File: src/rtl/flow_control_unit_if.sv
// Bundle between fetch_unit/ALU and the flow-control unit: decode inputs going in,
// PC-steering controls and return-stack status coming out.
interface flow_control_unit_if #(
    parameter int STACK_DEPTH = 4
);
    localparam int SPW = $clog2(STACK_DEPTH + 1);

    logic           stall;
    logic [9:0]     instr;
    logic [9:0]     pc;
    logic           zero_flag;
    logic [1:0]     fetch_control;
    logic [7:0]     jump_addr;
    logic [9:0]     ra_addr;
    logic [SPW-1:0] sp;
    logic           stack_overflow;
    logic           stack_underflow;

    modport master (
        output stall, instr, pc, zero_flag,
        input  fetch_control, jump_addr, ra_addr, sp, stack_overflow, stack_underflow
    );

    modport slave (
        input  stall, instr, pc, zero_flag,
        output fetch_control, jump_addr, ra_addr, sp, stack_overflow, stack_underflow
    );
endinterface

File: src/rtl/flow_control_unit.sv
// Decodes JMP/JZ/CALL/RET words and steers fetch_unit's PC with zero-cycle latency,
// keeping the return addresses for CALL/RET in a small LIFO.
module flow_control_unit #(
    parameter int         STACK_DEPTH = 4,
    parameter logic [3:0] FLOW_PREFIX = 4'b1111
) (
    input logic                 clk,
    input logic                 reset,
    flow_control_unit_if.slave  bus
);
    localparam int SPW = $clog2(STACK_DEPTH + 1);
    localparam int IW  = $clog2(STACK_DEPTH);

    typedef enum logic {DECODE, TARGET} state_t;
    typedef enum logic [1:0] {OP_JMP, OP_JZ, OP_CALL, OP_RET} op_t;

    state_t         state_q, state_d;
    op_t            opLatch_q, opLatch_d;
    logic           zeroLatch_q, zeroLatch_d;
    logic [SPW-1:0] sp_q, sp_d;
    logic           overflow_q, overflow_d;
    logic           underflow_q, underflow_d;
    logic [9:0]     stack_q [STACK_DEPTH];

    logic           doPush;
    logic           isFlow;
    op_t            opcode;
    logic [IW-1:0]  topIdx;
    logic [1:0]     fetchCtl;

    always_comb begin
        isFlow      = (bus.instr[9:6] == FLOW_PREFIX);
        opcode      = op_t'(bus.instr[5:4]);
        topIdx      = IW'(sp_q - SPW'(1));
        state_d     = state_q;
        opLatch_d   = opLatch_q;
        zeroLatch_d = zeroLatch_q;
        sp_d        = sp_q;
        overflow_d  = overflow_q;
        underflow_d = underflow_q;
        doPush      = 1'b0;
        fetchCtl    = 2'b00;

        case (state_q)
            DECODE: begin
                if (isFlow) begin
                    if (opcode == OP_RET) begin
                        if (sp_q != '0) begin
                            fetchCtl = 2'b10;
                            sp_d     = sp_q - SPW'(1);
                        end else begin
                            underflow_d = 1'b1;
                        end
                    end else begin
                        opLatch_d   = opcode;
                        zeroLatch_d = (opcode == OP_JZ) ? bus.zero_flag : 1'b0;
                        state_d     = TARGET;
                    end
                end
            end
            TARGET: begin
                state_d = DECODE;
                case (opLatch_q)
                    OP_JMP: fetchCtl = 2'b01;
                    OP_JZ:  fetchCtl = zeroLatch_q ? 2'b01 : 2'b00;
                    OP_CALL: begin
                        fetchCtl = 2'b01;
                        if (sp_q < SPW'(STACK_DEPTH)) begin
                            doPush = 1'b1;
                            sp_d   = sp_q + SPW'(1);
                        end else begin
                            overflow_d = 1'b1;
                        end
                    end
                    default: fetchCtl = 2'b00;
                endcase
            end
            default: state_d = DECODE;
        endcase

        if (bus.stall) begin
            fetchCtl = 2'b11;
        end
    end

    // Reset masks the steering outputs even though they are combinational.
    assign bus.fetch_control   = reset ? 2'b00 : fetchCtl;
    assign bus.jump_addr       = (reset || state_q != TARGET) ? 8'h00 : bus.instr[7:0];
    assign bus.ra_addr         = (reset || sp_q == '0) ? 10'h000 : stack_q[topIdx];
    assign bus.sp              = sp_q;
    assign bus.stack_overflow  = overflow_q;
    assign bus.stack_underflow = underflow_q;

    // Stall freezes every register, including a pending push.
    always_ff @(posedge clk) begin
        if (reset) begin
            state_q     <= DECODE;
            opLatch_q   <= OP_JMP;
            zeroLatch_q <= 1'b0;
            sp_q        <= '0;
            overflow_q  <= 1'b0;
            underflow_q <= 1'b0;
        end else if (!bus.stall) begin
            state_q     <= state_d;
            opLatch_q   <= opLatch_d;
            zeroLatch_q <= zeroLatch_d;
            sp_q        <= sp_d;
            overflow_q  <= overflow_d;
            underflow_q <= underflow_d;
            if (doPush) begin
                stack_q[sp_q[IW-1:0]] <= bus.pc + 10'd1;
            end
        end
    end
endmodule

File: src/flat_wrapper.sv
// flat-port wrapper written by rule: the top's interface ports become plain ports
module flow_control_unit_flat 
#(
    parameter int         STACK_DEPTH = 4,
    parameter logic [3:0] FLOW_PREFIX = 4'b1111
)
  (clk, reset, bus_stall, bus_instr, bus_pc, bus_zero_flag, bus_fetch_control, bus_jump_addr, bus_ra_addr, bus_sp, bus_stack_overflow, bus_stack_underflow);
  flow_control_unit_if #(.STACK_DEPTH(STACK_DEPTH)) bus_i ();
  input logic clk;
  input logic reset;
  input wire logic [$bits(bus_i.stall)-1:0] bus_stall;
  input wire logic [$bits(bus_i.instr)-1:0] bus_instr;
  input wire logic [$bits(bus_i.pc)-1:0] bus_pc;
  input wire logic [$bits(bus_i.zero_flag)-1:0] bus_zero_flag;
  output wire logic [$bits(bus_i.fetch_control)-1:0] bus_fetch_control;
  output wire logic [$bits(bus_i.jump_addr)-1:0] bus_jump_addr;
  output wire logic [$bits(bus_i.ra_addr)-1:0] bus_ra_addr;
  output wire logic [$bits(bus_i.sp)-1:0] bus_sp;
  output wire logic [$bits(bus_i.stack_overflow)-1:0] bus_stack_overflow;
  output wire logic [$bits(bus_i.stack_underflow)-1:0] bus_stack_underflow;
  assign bus_i.stall = bus_stall;
  assign bus_i.instr = bus_instr;
  assign bus_i.pc = bus_pc;
  assign bus_i.zero_flag = bus_zero_flag;
  assign bus_fetch_control = bus_i.fetch_control;
  assign bus_jump_addr = bus_i.jump_addr;
  assign bus_ra_addr = bus_i.ra_addr;
  assign bus_sp = bus_i.sp;
  assign bus_stack_overflow = bus_i.stack_overflow;
  assign bus_stack_underflow = bus_i.stack_underflow;
  flow_control_unit #(.STACK_DEPTH(STACK_DEPTH), .FLOW_PREFIX(FLOW_PREFIX)) u_core (.clk(clk), .reset(reset), .bus(bus_i));
endmodule
File: config.mk
export PLATFORM = ihp-sg13g2
export DESIGN_NAME = flow_control_unit_flat
export DESIGN_NICKNAME = d
export VERILOG_FILES = /design/src/rtl/flow_control_unit_if.sv /design/src/rtl/flow_control_unit.sv /design/src/flat_wrapper.sv
export SDC_FILE = /design/constraint.sdc
export NUM_CORES = 1
export LEC_CHECK = 0
export BUFFER_PORTS_ARGS = -buffer_cell sg13g2_buf_2
export CORE_ASPECT_RATIO = 1.2
export CORE_UTILIZATION = 52
export CTS_BUF_LIST = sg13g2_buf_4 sg13g2_buf_8
export DETAILED_ROUTE_END_ITERATION = 7
export HOLD_SLACK_MARGIN = 0.15
export PLACE_DENSITY = 0.85
export REMOVE_ABC_BUFFERS = 1
export SLEW_MARGIN = 20
export SYNTH_ARGS = -nofsm -noshare
export SYNTH_HDL_FRONTEND = slang
export SYNTH_SLANG_ARGS = --single-unit
File: constraint.sdc
create_clock -name clk -period 1.05 [get_ports clk]
set_input_delay 0.0525 -clock clk [delete_from_list [all_inputs] [get_ports clk]]
set_output_delay 0.0525 -clock clk [all_outputs]
set_load 0.01 [all_outputs]
== Yosys cells after proc, flatten, opt, wreduce, memory -nomap -nowiden ==
Memory sizes are Yosys's and may differ from the RTL's.
Index checks and enable logic that the tools add are counted.

* Register bits: 9
* Bits in latches: 0
* Memory bits (writable): 40
* Memory bits (read-only): 0
* Output and inout bits: 25
* Word-level logic and storage cells: 63
* Memories kept: 1

{| class="wikitable"
|+ Memories
! name !! depth !! bits a word !! read ports !! clocked after Yosys merged registers in !! write ports !! RTL line !! source
|-
| u_core.stack_q || 4 || 10 || 1 || 0 || 1 || flow_control_unit.sv:23 || <nowiki>logic [9:0] stack_q [STACK_DEPTH];</nowiki>
|}

* $add $sub $neg: 3
* Multiply operators: 0
* Divide/modulo/power cells: 0
* Order comparisons: 1
* Equal/unequal tests: 10
* Shift-type cells: 0
* Mux-type cells: 27
* Bitwise operators: 5
* Reductions and logical operators: 10

{| class="wikitable"
|+ Operator list
! operator !! count
|-
| 3-bit two-way mux || 5
|-
| 1-bit two-way mux || 11
|-
| 10-bit by 1-bit adder with 10-bit output, second input constant || 1
|-
| 10-bit two-way mux || 1
|-
| 2-bit two-way mux || 5
|-
| 8-bit two-way mux || 1
|-
| 2-bit one-hot mux with 2 select lines || 2
|-
| 4-bit AND reduction || 2
|-
| 2-bit by 1-bit != test with 1-bit output, second input constant || 3
|-
| 3-bit one-hot mux with 2 select lines || 1
|-
| 6-bit AND reduction || 1
|-
| 1-bit inverter || 5
|-
| 5-bit AND reduction || 1
|-
| 2-bit by 1-bit == test with 1-bit output, second input constant || 2
|-
| 2-bit == test, second input constant || 2
|-
| 4-bit == test, second input constant || 1
|-
| 2-bit != test, second input constant || 2
|-
| 3-bit by 1-bit adder with 3-bit output, second input constant || 1
|-
| 3-bit zero test || 1
|-
| 3-bit less-than comparator, second input constant || 1
|-
| 3-bit nonzero test || 1
|-
| 3-bit by 1-bit subtractor with 3-bit output, second input constant || 1
|-
| 2-bit zero test || 1
|-
| 1-bit logical OR || 2
|-
| 2 further kinds || 2
|}

== Logic depth before layout (Yosys ltp) ==
Gate-level depths: netlist (run 1).

* Depth in word-level cells: 8
* Depth in mapped cells: 6

== Worst setup path before layout (run 1) ==
OpenSTA, ideal clock, no wires.

* Path kind: reg2reg
* Start point: reg u_core.opLatch_q[0]
* End point: mem u_core.stack_q[3][7]
* Setup time: 0.120 ns
* Arrival: 0.902 ns
* Data required time: 0.930 ns
* Slack: 0.027 ns
* Cell stages (with the launch flop): 6
* Buffers on the path: 1
* Period minus slack after synthesis: 1.023 ns
* Path through: dfrbpq_1 -> nand3b_1 -> nor4_2 -> buf_8 -> nor2_1 -> a21oi_2

* Longest elaborated chain between the ends: 7

{| class="wikitable"
|+ Ends and longest elaborated chain
! element !! RTL line !! source
|-
| start, declared || flow_control_unit.sv:18 || <nowiki>op_t opLatch_q, opLatch_d;</nowiki>
|-
| start signal, assigned || flow_control_unit.sv:105 || <nowiki>opLatch_q <= opLatch_d;</nowiki>
|-
| 2-bit == test || flow_control_unit.sv:63 || <nowiki>case (opLatch_q)</nowiki>
|-
| 1-bit two-way mux || flow_control_unit.sv:63 ||
|-
| 1-bit two-way mux || flow_control_unit.sv:44 || <nowiki>case (state_q)</nowiki>
|-
| 1-bit two-way mux || flow_control_unit.sv:110 || <nowiki>if (doPush) begin</nowiki>
|-
| 1-bit two-way mux || flow_control_unit.sv:103 || <nowiki>end else if (!bus.stall) begin</nowiki>
|-
| 1-bit two-way mux || flow_control_unit.sv:96 || <nowiki>if (reset) begin</nowiki>
|-
| 1-bit two-way mux (not written as such) || flow_control_unit.sv:111 || <nowiki>stack_q[sp_q[IW-1:0]] <= bus.pc + 10'd1;</nowiki>
|-
| end, declared || flow_control_unit.sv:23 ||
|}

Every way passes these cells.

== Final worst setup path (run 1) ==
* Start point: reg u_core.sp_q[1], in the netlist u_core.bus.sp[1]
* End point: out bus_ra_addr[8]

* Longest elaborated chain between the ends: 3
* Elaborated cells on any way between the ends: 5
* Classes of those cells: add/sub: 1; mux: 1; reduce/logical: 2; memory: 1

{| class="wikitable"
|+ Ends and longest elaborated chain
! element !! RTL line !! source
|-
| start, declared || flow_control_unit.sv:20 || <nowiki>logic [SPW-1:0] sp_q, sp_d;</nowiki>
|-
| start signal, assigned || flow_control_unit.sv:107 || <nowiki>sp_q <= sp_d;</nowiki>
|-
| 3-bit by 1-bit subtractor with 3-bit output or 3-bit zero test (tied branches) || flow_control_unit.sv:34, flow_control_unit.sv:89 ||
|-
| memory read 4 x 10 bit or 1-bit logical OR (tied branches) || -- ||
|-
| 10-bit two-way mux (*) || flow_control_unit.sv:89 || <nowiki>assign bus.ra_addr = (reset || sp_q == '0) ? 10'h000 : stack_q[topIdx];</nowiki>
|-
| end, declared || flat_wrapper.sv:17 || <nowiki>output wire logic [$bits(bus_i.ra_addr)-1:0] bus_ra_addr;</nowiki>
|}

Mark *: on every way between the ends. The rest lies on a longest branch, timed or not.

==> out/metrics.csv, run 1 <==
metric;value;unit
outcome;finished, violations left;
violations;negative setup slack;
reg2reg_depth;6;
p_per_area;538;nW/um^2
irDropWorstVdd;8.21;mV
timing.rr.start;u_core.bus.sp[1];
final_util;75.6;%
syn_avg_cell_area;18.2;um^2
fmax;0.865;GHz
rsz0062_at_grt;yes;
crit_arrival;1.10;ns
drv_fanout;0;
synth_seq_cells;49;
tap_cells;0;
seq_area_frac_synth;51.3;%
first_global_vias;2380;
fin_crit;1.16;ns
dpl_cell_area;5580;um^2
antenna_found_initial;0;
synthCells;258;
diodes;0;
ys_types;28;
cts_buffer_depth;2;
placement_rows;27;
power.leakage;193;nW
critical_path.max_fanout;5;
wl_per_cell;27.6;um
grt_usage;8.60;%
drc_errors;0;
startpoint_type;flop;
clock-sinks;49;
fp.dieH;139;um
hold-worst-slack;0.162;ns
hold_end;u_core.stack_q[0][7];
drive_gt1_share;33.7;%
dr_total_vias;2579;
grt_overflow;0;
stdcell_area;6630;um^2
numCtsBuffers;9;
setup_viol;16;
rrSetupSlack;-0.02;ns
relSlewSlack;86.5;%
dp_hpwl;7230;um
hold_start;bus_pc[7];
tightest_slew;0.339;ns
required;1.00;ns
post-place-ws;-0.0567;ns
routed_via_density;6.04;
die_x;122;um
area_growth;41.5;%
netlist_area;4680;um^2
period_share;110;%
fin_skew;0.00640;ns
drv_cap;0;
worstSetupPathType;flop to output port;
cts_tree;done;
place.gp.congestion;0.472;
ctsHtreeMaxLevel;3;
die_area;16900;um^2
r2r_end;u_core.stack_q[3][9];
hold_class;primary input to flop;
fin_ws;-0.106;ns
drt_wl_total;11800;um
ant_nets;0;
worstHoldPathCells;3;
slew_viol_final;0;
finalHoldViolCount;0;
first_pass_iters;4;
initial_core_util;53.4;%
endpoint_kind;output port;
nets;446;
nFillCells;337;
io_pins;49;
clk_latency;0.24;ns
cts_root_buf;buf_4;
synth-warning-count;1;
grt_first_pass_wirelength;16100;um
grt_max_degree;9;
clkTransAtPathRegs;0.05;ns
drtIter0Drc;261;
portBuffers;48;
coreArea;8770;um^2
-- worst max-delay path, stage by stage, from the launching register on --
cell	delay, ns
dfrbpq_2	0.23
buf_4	0.16
mux4_1	0.28
and2_1	0.11
buf_2	0.09
-- per-stage QoR --
step | setup TNS, ns | power, mW | instances
after floorplan | -17.72 | 2.68 | 290
after global placement | -0.0451 | 2.75 | 373
after detailed placement | -0.406 | 2.76 | 373
after CTS | -0.243 | 3.53 | 411
after global routing | -3.29 | 3.68 | 427
final | -0.539 | 3.57 | 427
-- timing repair --
item / CTS / global route
hold buffers: 13 / 0
pin swaps: 5 / 20
resized for setup: 32 / 62
endpoints found under the setup margin: 51 / 57
setup buffers: 9 / 16
gates cloned: 0 / 0
endpoints found under the hold margin: 22 / 0
-- cell usage after synthesis --
cell       n  area share (%)
buf_2      9             1.7
nand3_1    2            0.39
a21oi_1   42             8.1
dfrbpq_1  49              51
nand2b_1   6             1.2
or4_1      1            0.31
nand3b_1   1            0.27
buf_1      5            0.77
xnor2_1    4             1.2
tiehi      1            0.15
or2_1      2            0.39
nor4_1     3            0.70
nor2_1    49             7.6
nor4_2     4             1.9
inv_1      6            0.70
a22oi_1    1            0.23
or3_1      2            0.54
xor2_1     6             1.9
nor3_1     7             1.4
and4_1     2            0.62
and2_1    19             3.7
mux4_1    10             8.1
buf_8      2             1.0
nor2b_1    2            0.39
nand2_1    5            0.77
o21ai_1    4            0.77
a21oi_2    9             2.8
nand4_1    5             1.2
-- cell usage in the layout, fill, tap and decap left out, types with 2 or more instances in the layout --
cell type,count
a21oi_1,27
a21oi_2,24
and2_1,19
and4_1,2
buf_1,24
buf_2,65
buf_4,13
buf_8,14
dfrbpq_1,46
dfrbpq_2,3
dlygate4sd2_1,3
dlygate4sd3_1,10
inv_1,11
mux4_1,10
nand2_1,5
nand2b_1,6
nand3_1,2
nand4_1,5
nor2_1,35
nor2_2,14
nor2b_1,2
nor3_1,5
nor3_2,2
nor4_2,6
o21ai_1,4
or2_1,2
or3_1,2
tiehi,49
xnor2_1,4
xor2_1,6
-- routing by layer --
metal / global-route usage (%) / up-vias / routed length [um]
Metal5: 0 / - / 3
Metal4: 0.0804 / 4 / 1060
Metal3: 11.2 / 133 / 4430
Metal2: 24.3 / 1210 / 6280
Metal1: - / 1232 / -
-- area by class of cell --
class                           instances  area [um^2]  share of cell area, %
Sequential cell                        49         2410                   36.3
Multi-Input combinational cell        186         2250                   33.9
Timing Repair Buffer                  121         1400                   21.2
Tie cell                               49          356                   5.37
Clock buffer                            9          131                   1.97
Inverter                                6         47.2                  0.712
Clock inverter                          7         38.1                  0.575
-- registers in the layout, indices dropped and copies added (netlist names) --
name / cells
u_core.bus.stack_overflow: 1
u_core.zeroLatch_q: 1
u_core.bus.stack_underflow: 1
u_core.state_q: 1
u_core.bus.sp: 3
u_core.stack_q: 40
u_core.opLatch_q: 2
-- kinds of logic after synthesis --
| logic type | synth area share [%] |
|---|---|
| other | 0.155 |
| buffers and inverters | 4.22 |
| multiplexers | 8.14 |
| AND/OR/NAND/NOR | 21.2 |
| XOR/XNOR | 3.10 |
| AO/OA/AOI/OAI | 11.9 |
| flip-flops | 51.3 |
-- how the worst max path moves through the flow --
stage | start | slack [ns] | endpoint | cells past startpoint
5_1_grt | u_core.bus.sp[1] | -0.17 | bus_ra_addr[8] | 4
2_1_floorplan | u_core.bus.sp[1] | -0.65 | u_core.stack_q[3][0] | 4
3_5_place_dp | u_core.state_q | -0.06 | u_core.stack_q[2][3] | 6
6_report | u_core.bus.sp[1] | -0.11 | bus_ra_addr[8] | 4
4_1_cts | u_core.bus.sp[1] | -0.04 | bus_ra_addr[8] | 4
3_3_place_gp | u_core.opLatch_q[0] | -0.02 | u_core.stack_q[2][3] | 6
-- power by group --
group / total (mW) / internal, mW / switching (mW)
combinational: 0.218 / 0.0933 / 0.125
clock: 0.770 / 0.336 / 0.434
sequential: 2.58 / 2.56 / 0.0197
Note: power is estimated with default switching activity, not from simulation.
==> run 2, diff against run 1 <==
- ABC_AREA: not set -> 1
- CORE_UTILIZATION: 52 -> 51
==> run 2 against run 1 <==
Routed wire length is 7.5% higher. Cell area is 1.4% lower. Sequential power is 2% lower. First-iteration DRC count is 38% higher. Die area is 2.9% lower. Worst setup slack worse by 0.037 ns. The run still ends with negative setup slack unresolved. Register-to-register slack worse by 0.12 ns. Critical endpoint is now u_core.stack_q[1][1]. Utilization is 3.1 points higher. Count of clock-buffer cells in the layout stayed put. Critical path type is now flop to flop. Clock power is 3.1% higher.
==> out/metrics.csv, run 2 <==
metric;value;unit;change
p_per_area;538;nW/um^2;about the same
metal3WireLength;4220;um;-4.6%
fin_skew;0.0152;ns;+0.00880 ns
dr_total_vias;2662;;+3.2%
die_area;16400;um^2;-2.9%
nFillCells;283;;-16%
drtIter0Drc;361;;+38%
place.gp.congestion;0.466;;-1.2%
placement_rows;26;;-3.7%
synth-warning-count;1;;unchanged
wl_per_cell;29.3;um;+6.2%
clkTransAtPathRegs;0.06;ns;about the same
route.metal4.wl;1610;um;+51%
hold_class;primary input to flop;;
numCtsBuffers;9;;unchanged
finalHoldViolCount;0;;unchanged
clock-sinks;49;;unchanged
syn_avg_cell_area;17.1;um^2;-5.9%
seq_area_frac_synth;54.5;%;+3.2 points
final_util;78.7;%;+3.1 points
dp_hpwl;7080;um;-2.1%
tightest_slew;0.272;ns;-0.0673 ns
wl_metal2;6820;um;+8.6%
crit_arrival;1.31;ns;+0.21 ns
fin_ws;-0.143;ns;-0.0367 ns
grt_overflow;0;;unchanged
portBuffers;48;;unchanged
required;1.16;ns;+0.16 ns
fp.dieH;137;um;-1.5%
diodes;0;;unchanged
yosys.area.top_type;dfrbpq_1;;
relSlewSlack;89.2;%;+2.7 points
cts_tree;done;;
largest_reg_flops;40;;unchanged
synth_ff_type;dfrbpq_1;;
synthTopCellsByArea;dfrbpq_1 54%, a21oi_1 7.2%, mux2_1 6.6%, a22oi_1 4.9%, nand2_1 4.6%;;
worstSetupPathType;flop to flop;;
antenna_found_initial;0;;unchanged
ctsHtreeMaxLevel;3;;unchanged
tap_cells;0;;unchanged
cts_buffer_depth;2;;unchanged
drt_wl_total;12700;um;+7.5%
hold-worst-slack;0.176;ns;+0.0140 ns
netlist_area;4410;um^2;-5.9%
drc_errors;0;;unchanged
synth_top_area_share;54.5;%;+3.2 points
initial_core_util;53.1;%;-0.30 points
first_global_vias;2529;;+6.3%
nets;451;;+1.1%
critical_path.max_fanout;8;;+3
period_share;114;%;+3.5 points
place_inst;382;;+2.4%
drv_cap;0;;unchanged
cp_slowest_cell;dfrbpq_1;;
synth.most_common_cell;dfrbpq_1;;
grt_usage;9.19;%;+0.58 points
drv_fanout;0;;unchanged
critical_path.cell_chain;nor3_2, nand2_2, inv_2, nand2_2, inv_4, nand2_2, buf_8, mux2_1;;
fmax;0.838;GHz;-3.1%
slew_viol_final;0;;unchanged
area_growth;48.2;%;
fin_cells;432;;+1.2%
outcome;finished, violations left;;
finalPower;3.51;mW;-1.5%
clk_latency;0.24;ns;about the same
first_pass_iters;4;;unchanged
final_cell_mix;54 x buf_2, 49 x tiehi, 45 x dfrbpq_1;;
endpoint_kind;flop;;
grt_max_degree;9;;unchanged
irDropWorstVdd;6.40;mV;-22%
routed_via_density;6.16;;+2.0%
synthCells;258;;unchanged
startpoint_type;flop;;
rsz0062_at_grt;yes;;
synth_seq_cells;49;;unchanged
grt_first_pass_wirelength;16700;um;+3.7%
ys_types;24;;-14%
power.leakage;173;nW;-9.9%
ant_nets;0;;unchanged
max_stage_delay;0.22;ns;-0.06 ns
fin_crit;1.19;ns;+0.0367 ns
worst_path_most_repeated_cell;nand2_2;;
io_pins;49;;unchanged
fin_tns_setup;-4.89;ns;-4.36 ns
drive_gt1_share;38.2;%;+4.5 points
ys_top_cells_by_count;49 x dfrbpq_1, 35 x a21oi_1, 28 x nand2_1;;
setup_viol;54;;+38
layout_commonest_cell;buf_2;;
coreArea;8300;um^2;-5.3%
violations;negative setup slack;;
cts_root_buf;buf_4;;
die_x;120;um;-1.4%
[run 2: cell types whose count changed in the layout (fill, tap and decap cells not counted), moves of 9 or more]
cell     previous run  this run
nor2_1             35         4
buf_2              65        54
nand2_1             5        14
mux2_1              0        16
nand2_2             0        19
a22oi_1             1        20
mux4_1             10         0
a21oi_1            27        11
o21ai_1             4        19
and2_1             19         0
[run 2: final cells by class]
| class | count | area, um^2 | share of cell area [%] |
|---|---|---|---|
| Timing Repair Buffer | 118 | 1380 | 21.2 |
| Clock buffer | 9 | 131 | 2.00 |
| Clock inverter | 7 | 38.1 | 0.583 |
| Inverter | 24 | 174 | 2.67 |
| Sequential cell | 49 | 2410 | 36.9 |
| Multi-Input combinational cell | 176 | 2040 | 31.3 |
| Tie cell | 49 | 356 | 5.44 |
[run 2: repair_timing]
action,CTS,global route
endpoints found under the hold margin,29,0
hold buffers,17,0
pin swaps,7,22
endpoints found under the setup margin,47,68
setup buffers,10,11
cloned,0,0
resized for setup,33,79
[run 2: worst max-delay path, delay by kind of cell, from the launching register on]
| family | cells | cell delay, ns |
|---|---|---|
| AND/OR/NAND/NOR | 4 | 0.48 |
| flip-flops | 1 | 0.22 |
| multiplexers | 1 | 0.14 |
| buffers and inverters | 3 | 0.21 |
[run 2: report_power, final]
part | switching (mW) | internal (mW) | total (mW)
logic | 0.110 | 0.0803 | 0.190
registers | 0.00454 | 2.52 | 2.53
clock network | 0.458 | 0.337 | 0.794
[run 2: final timing paths]
kind,startpoint,to,slack [ns],cells past startpoint
worst max-delay path,u_core.opLatch_q[0],u_core.stack_q[1][1],-0.14,8
worst min-delay path,bus_instr[4],u_core.zeroLatch_q,0.18,6
worst max register to register,u_core.opLatch_q[0],u_core.stack_q[1][1],-0.14,8
worst min register to register,u_core.stack_q[1][9],u_core.stack_q[1][9],0.30,2
[run 2: per-layer routing]
layer | up-vias | track usage, %
Metal1 | 1228 | -
Metal2 | 1229 | 25.5
Metal3 | 203 | 11.8
Metal4 | 2 | 0.912
Metal5 | - | 0
[run 2: metrics by stage]
| step | instance area [um^2] | setup WS (ns) |
|---|---|---|
| global placement | 5430 | 0.00865 |
| detailed placement | 5430 | -0.0430 |
| finish | 6530 | -0.143 |
| global route | 6530 | -0.179 |
| CTS | 6100 | -0.0360 |
| floorplan | 4650 | -0.120 |
[run 2: logic make-up (layout without fill, tap and decap cells)]
kind of cell	count (synthesis)	after routing	share of synthesized area, %
flip-flops	49	49	54.5
buffers and inverters	32	158	5.39
other	1	49	0.165
AND/OR/NAND/NOR	79	79	15.1
XOR/XNOR	7	7	2.30
multiplexers	16	16	6.59
AO/OA/AOI/OAI	74	74	16.0
==> run 3, diff against run 2 <==
- CELL_PAD_IN_SITES_DETAIL_PLACEMENT: not set -> 1
- CELL_PAD_IN_SITES_GLOBAL_PLACEMENT: not set -> 1
- CORE_UTILIZATION: 51 -> 41
- REMOVE_ABC_BUFFERS: 1 -> not set
==> run 3 against run 2 <==
The flow still finishes with violations (negative setup slack). Sequential power about the same. Total power grew 1.1%. Final cell count is 4.4% higher. Clock power up 3.3%. Combinational power up 8%. Critical endpoint is now u_core.stack_q[2][8]. Maximum frequency is 2.1% lower. Non-clock buffer count increased by 19. Sequential share of layout area decreased by 1.1 points. Die area increased by 17%. Register-to-register slack lost 0.03 ns.
==> out/metrics.csv, run 3 (synthesis gave the netlist of run 2 again) <==
metric;value;unit;change
outcome;finished, violations left;;
violations;negative setup slack;;
netSwitchingFraction;16.9;%;+0.62 points
final_util;65.4;%;-13 points
clk_latency;0.25;ns;about the same
place_inst;385;;+0.79%
cts_tree;done;;
final_cell_mix;55 x buf_2, 49 x tiehi, 45 x dfrbpq_1;;
nFillCells;668;;+140%
dpl_cell_area;5460;um^2;+0.60%
die_x;130;um;+8.2%
worstSetupPathType;flop to flop;;
fin_tns_setup;-5.37;ns;-0.477 ns
drv_cap;0;;unchanged
ant_nets;0;;unchanged
first_pass_iters;4;;unchanged
routed_via_density;6.12;;-0.76%
grt_usage;9.17;%;-0.013 points
diodes;0;;unchanged
dr_total_vias;2758;;+3.6%
metal3WireLength;5510;um;+30%
slew_viol_final;0;;unchanged
initial_core_util;42.8;%;-10 points
grt_max_degree;9;;unchanged
irDropWorstVdd;3.00;mV;-53%
hold_class;primary input to flop;;
drc_errors;0;;unchanged
finalHoldViolCount;0;;unchanged
ctsHtreeMaxLevel;3;;unchanged
grt_first_pass_wirelength;19300;um;+15%
area_growth;52.9;%;
coreArea;10300;um^2;+24%
drive_gt1_share;36.1;%;-2.1 points
p_per_area;527;nW/um^2;-2.0%
numCtsBuffers;9;;unchanged
drv_fanout;0;;unchanged
setup_viol;65;;+20%
fmax;0.821;GHz;-2.1%
power.leakage;223;nW;+28%
first_global_vias;2643;;+4.5%
drt_wl_total;14900;um;+17%
layout_commonest_cell;buf_2;;
placement_rows;29;;+12%
startpoint_type;flop;;
endpoint_kind;flop;;
route.metal4.wl;1060;um;-34%
comb_power_share;5.8;%;+0.4 points
fin_crit;1.22;ns;+0.0255 ns
tightest_slew;0.308;ns;+0.0369 ns
fin_ws;-0.168;ns;-0.0255 ns
fin_skew;0.0131;ns;-0.00209 ns
period_share;116;%;+2.4 points
p_int;2.95;mW;+0.39%
wl_per_cell;32.9;um;+12%
nets;470;;+4.2%
power_frac_seq;71.1;%;-0.9 points
stdcell_area;6740;um^2;+3.2%
wl_metal2;8290;um;+22%
fp.dieH;149;um;+8.6%
clock-sinks;49;;unchanged
die_area;19300;um^2;+17%
rsz0062_at_grt;yes;;
hold-worst-slack;0.191;ns;+0.0150 ns
fin_cells;451;;+4.4%
largest_reg_flops;40;;unchanged
place.gp.congestion;0.553;;+19%
tap_cells;0;;unchanged
relSlewSlack;87.7;%;-1.5 points
io_pins;49;;unchanged
cts_root_buf;buf_4;;
crit_arrival;1.33;ns;+0.02 ns
required;1.16;ns;about the same
clkTransAtPathRegs;0.06;ns;about the same
cts_buffer_depth;2;;unchanged
grt_overflow;0;;unchanged
drtIter0Drc;279;;-23%
critical_path.max_fanout;5;;-3
dp_hpwl;7850;um;+11%
antenna_found_initial;0;;unchanged
portBuffers;48;;unchanged
clkPwrFrac;23.1;%;+0.5 points
p_sw;601;uW;+5.0%
==> run 3: critical path, cell delays in order (launching register included) <==
cell and delay [ns]:
dfrbpq_1 0.19, inv_2 0.05, nor3_2 0.14, nand2_2 0.10, inv_2 0.04, nand2_2 0.10, inv_2 0.08, nand2_2 0.09
buf_1 0.10, inv_4 0.04, nor2_1 0.05, a21oi_1 0.10
==> run 3: per-stage QoR <==
step	total power, mW	setup WS (ns)
floorplan	2.63	0.0290
global placement	2.69	-0.0113
detailed placement	2.70	-0.0915
CTS	3.50	-0.0493
global route	3.65	-0.279
finish	3.55	-0.168
==> run 3: final timing paths <==
kind	from	end	slack, ns	depth (start not counted)
max	u_core.opLatch_q[1]	u_core.stack_q[2][8]	-0.17	11
min	bus_pc[1]	u_core.stack_q[0][1]	0.19	3
max reg2reg	u_core.opLatch_q[1]	u_core.stack_q[2][8]	-0.17	11
min reg2reg	u_core.bus.stack_underflow	u_core.bus.stack_underflow	0.29	2
==> run 3: layer usage <==
| layer | global-route usage (%) | vias up | share of wire (%) |
|---|---|---|---|
| Metal4 | 0.150 | 0 | 7.1 |
| Metal1 | - | 1257 | - |
| Metal5 | 0 | - | 0 |
| Metal3 | 11.7 | 133 | 37 |
| Metal2 | 27.3 | 1368 | 56 |
==> run 3: timing repair <==
item | in CTS | in global routing
gates resized for setup | 58 | 63
setup endpoints to repair | 59 | 64
hold buffers | 18 | 0
setup buffers | 14 | 21
endpoints found under the hold margin | 25 | 0
pin swaps | 17 | 21
==> run 3: final cells by class <==
class	count	area, um^2	share of cell area [%]
sequential	49	2410	35.7
multi-input combinational	176	1960	29.1
timing repair buffer	137	1670	24.8
tie	49	356	5.27
inverter	24	176	2.61
clock buffer	9	131	1.94
clock inverter	7	38.1	0.565
==> run 3: power groups by stage <==
stage | combinational (mW) | clock (mW) | sequential (mW)
4_1_cts | 0.171 | 0.802 | 2.53
5_1_grt | 0.223 | 0.906 | 2.52
6_report | 0.206 | 0.820 | 2.53
3_3_place_gp | 0.126 | 0 | 2.57
2_1_floorplan | 0.0664 | 0 | 2.57
3_5_place_dp | 0.130 | 0 | 2.57
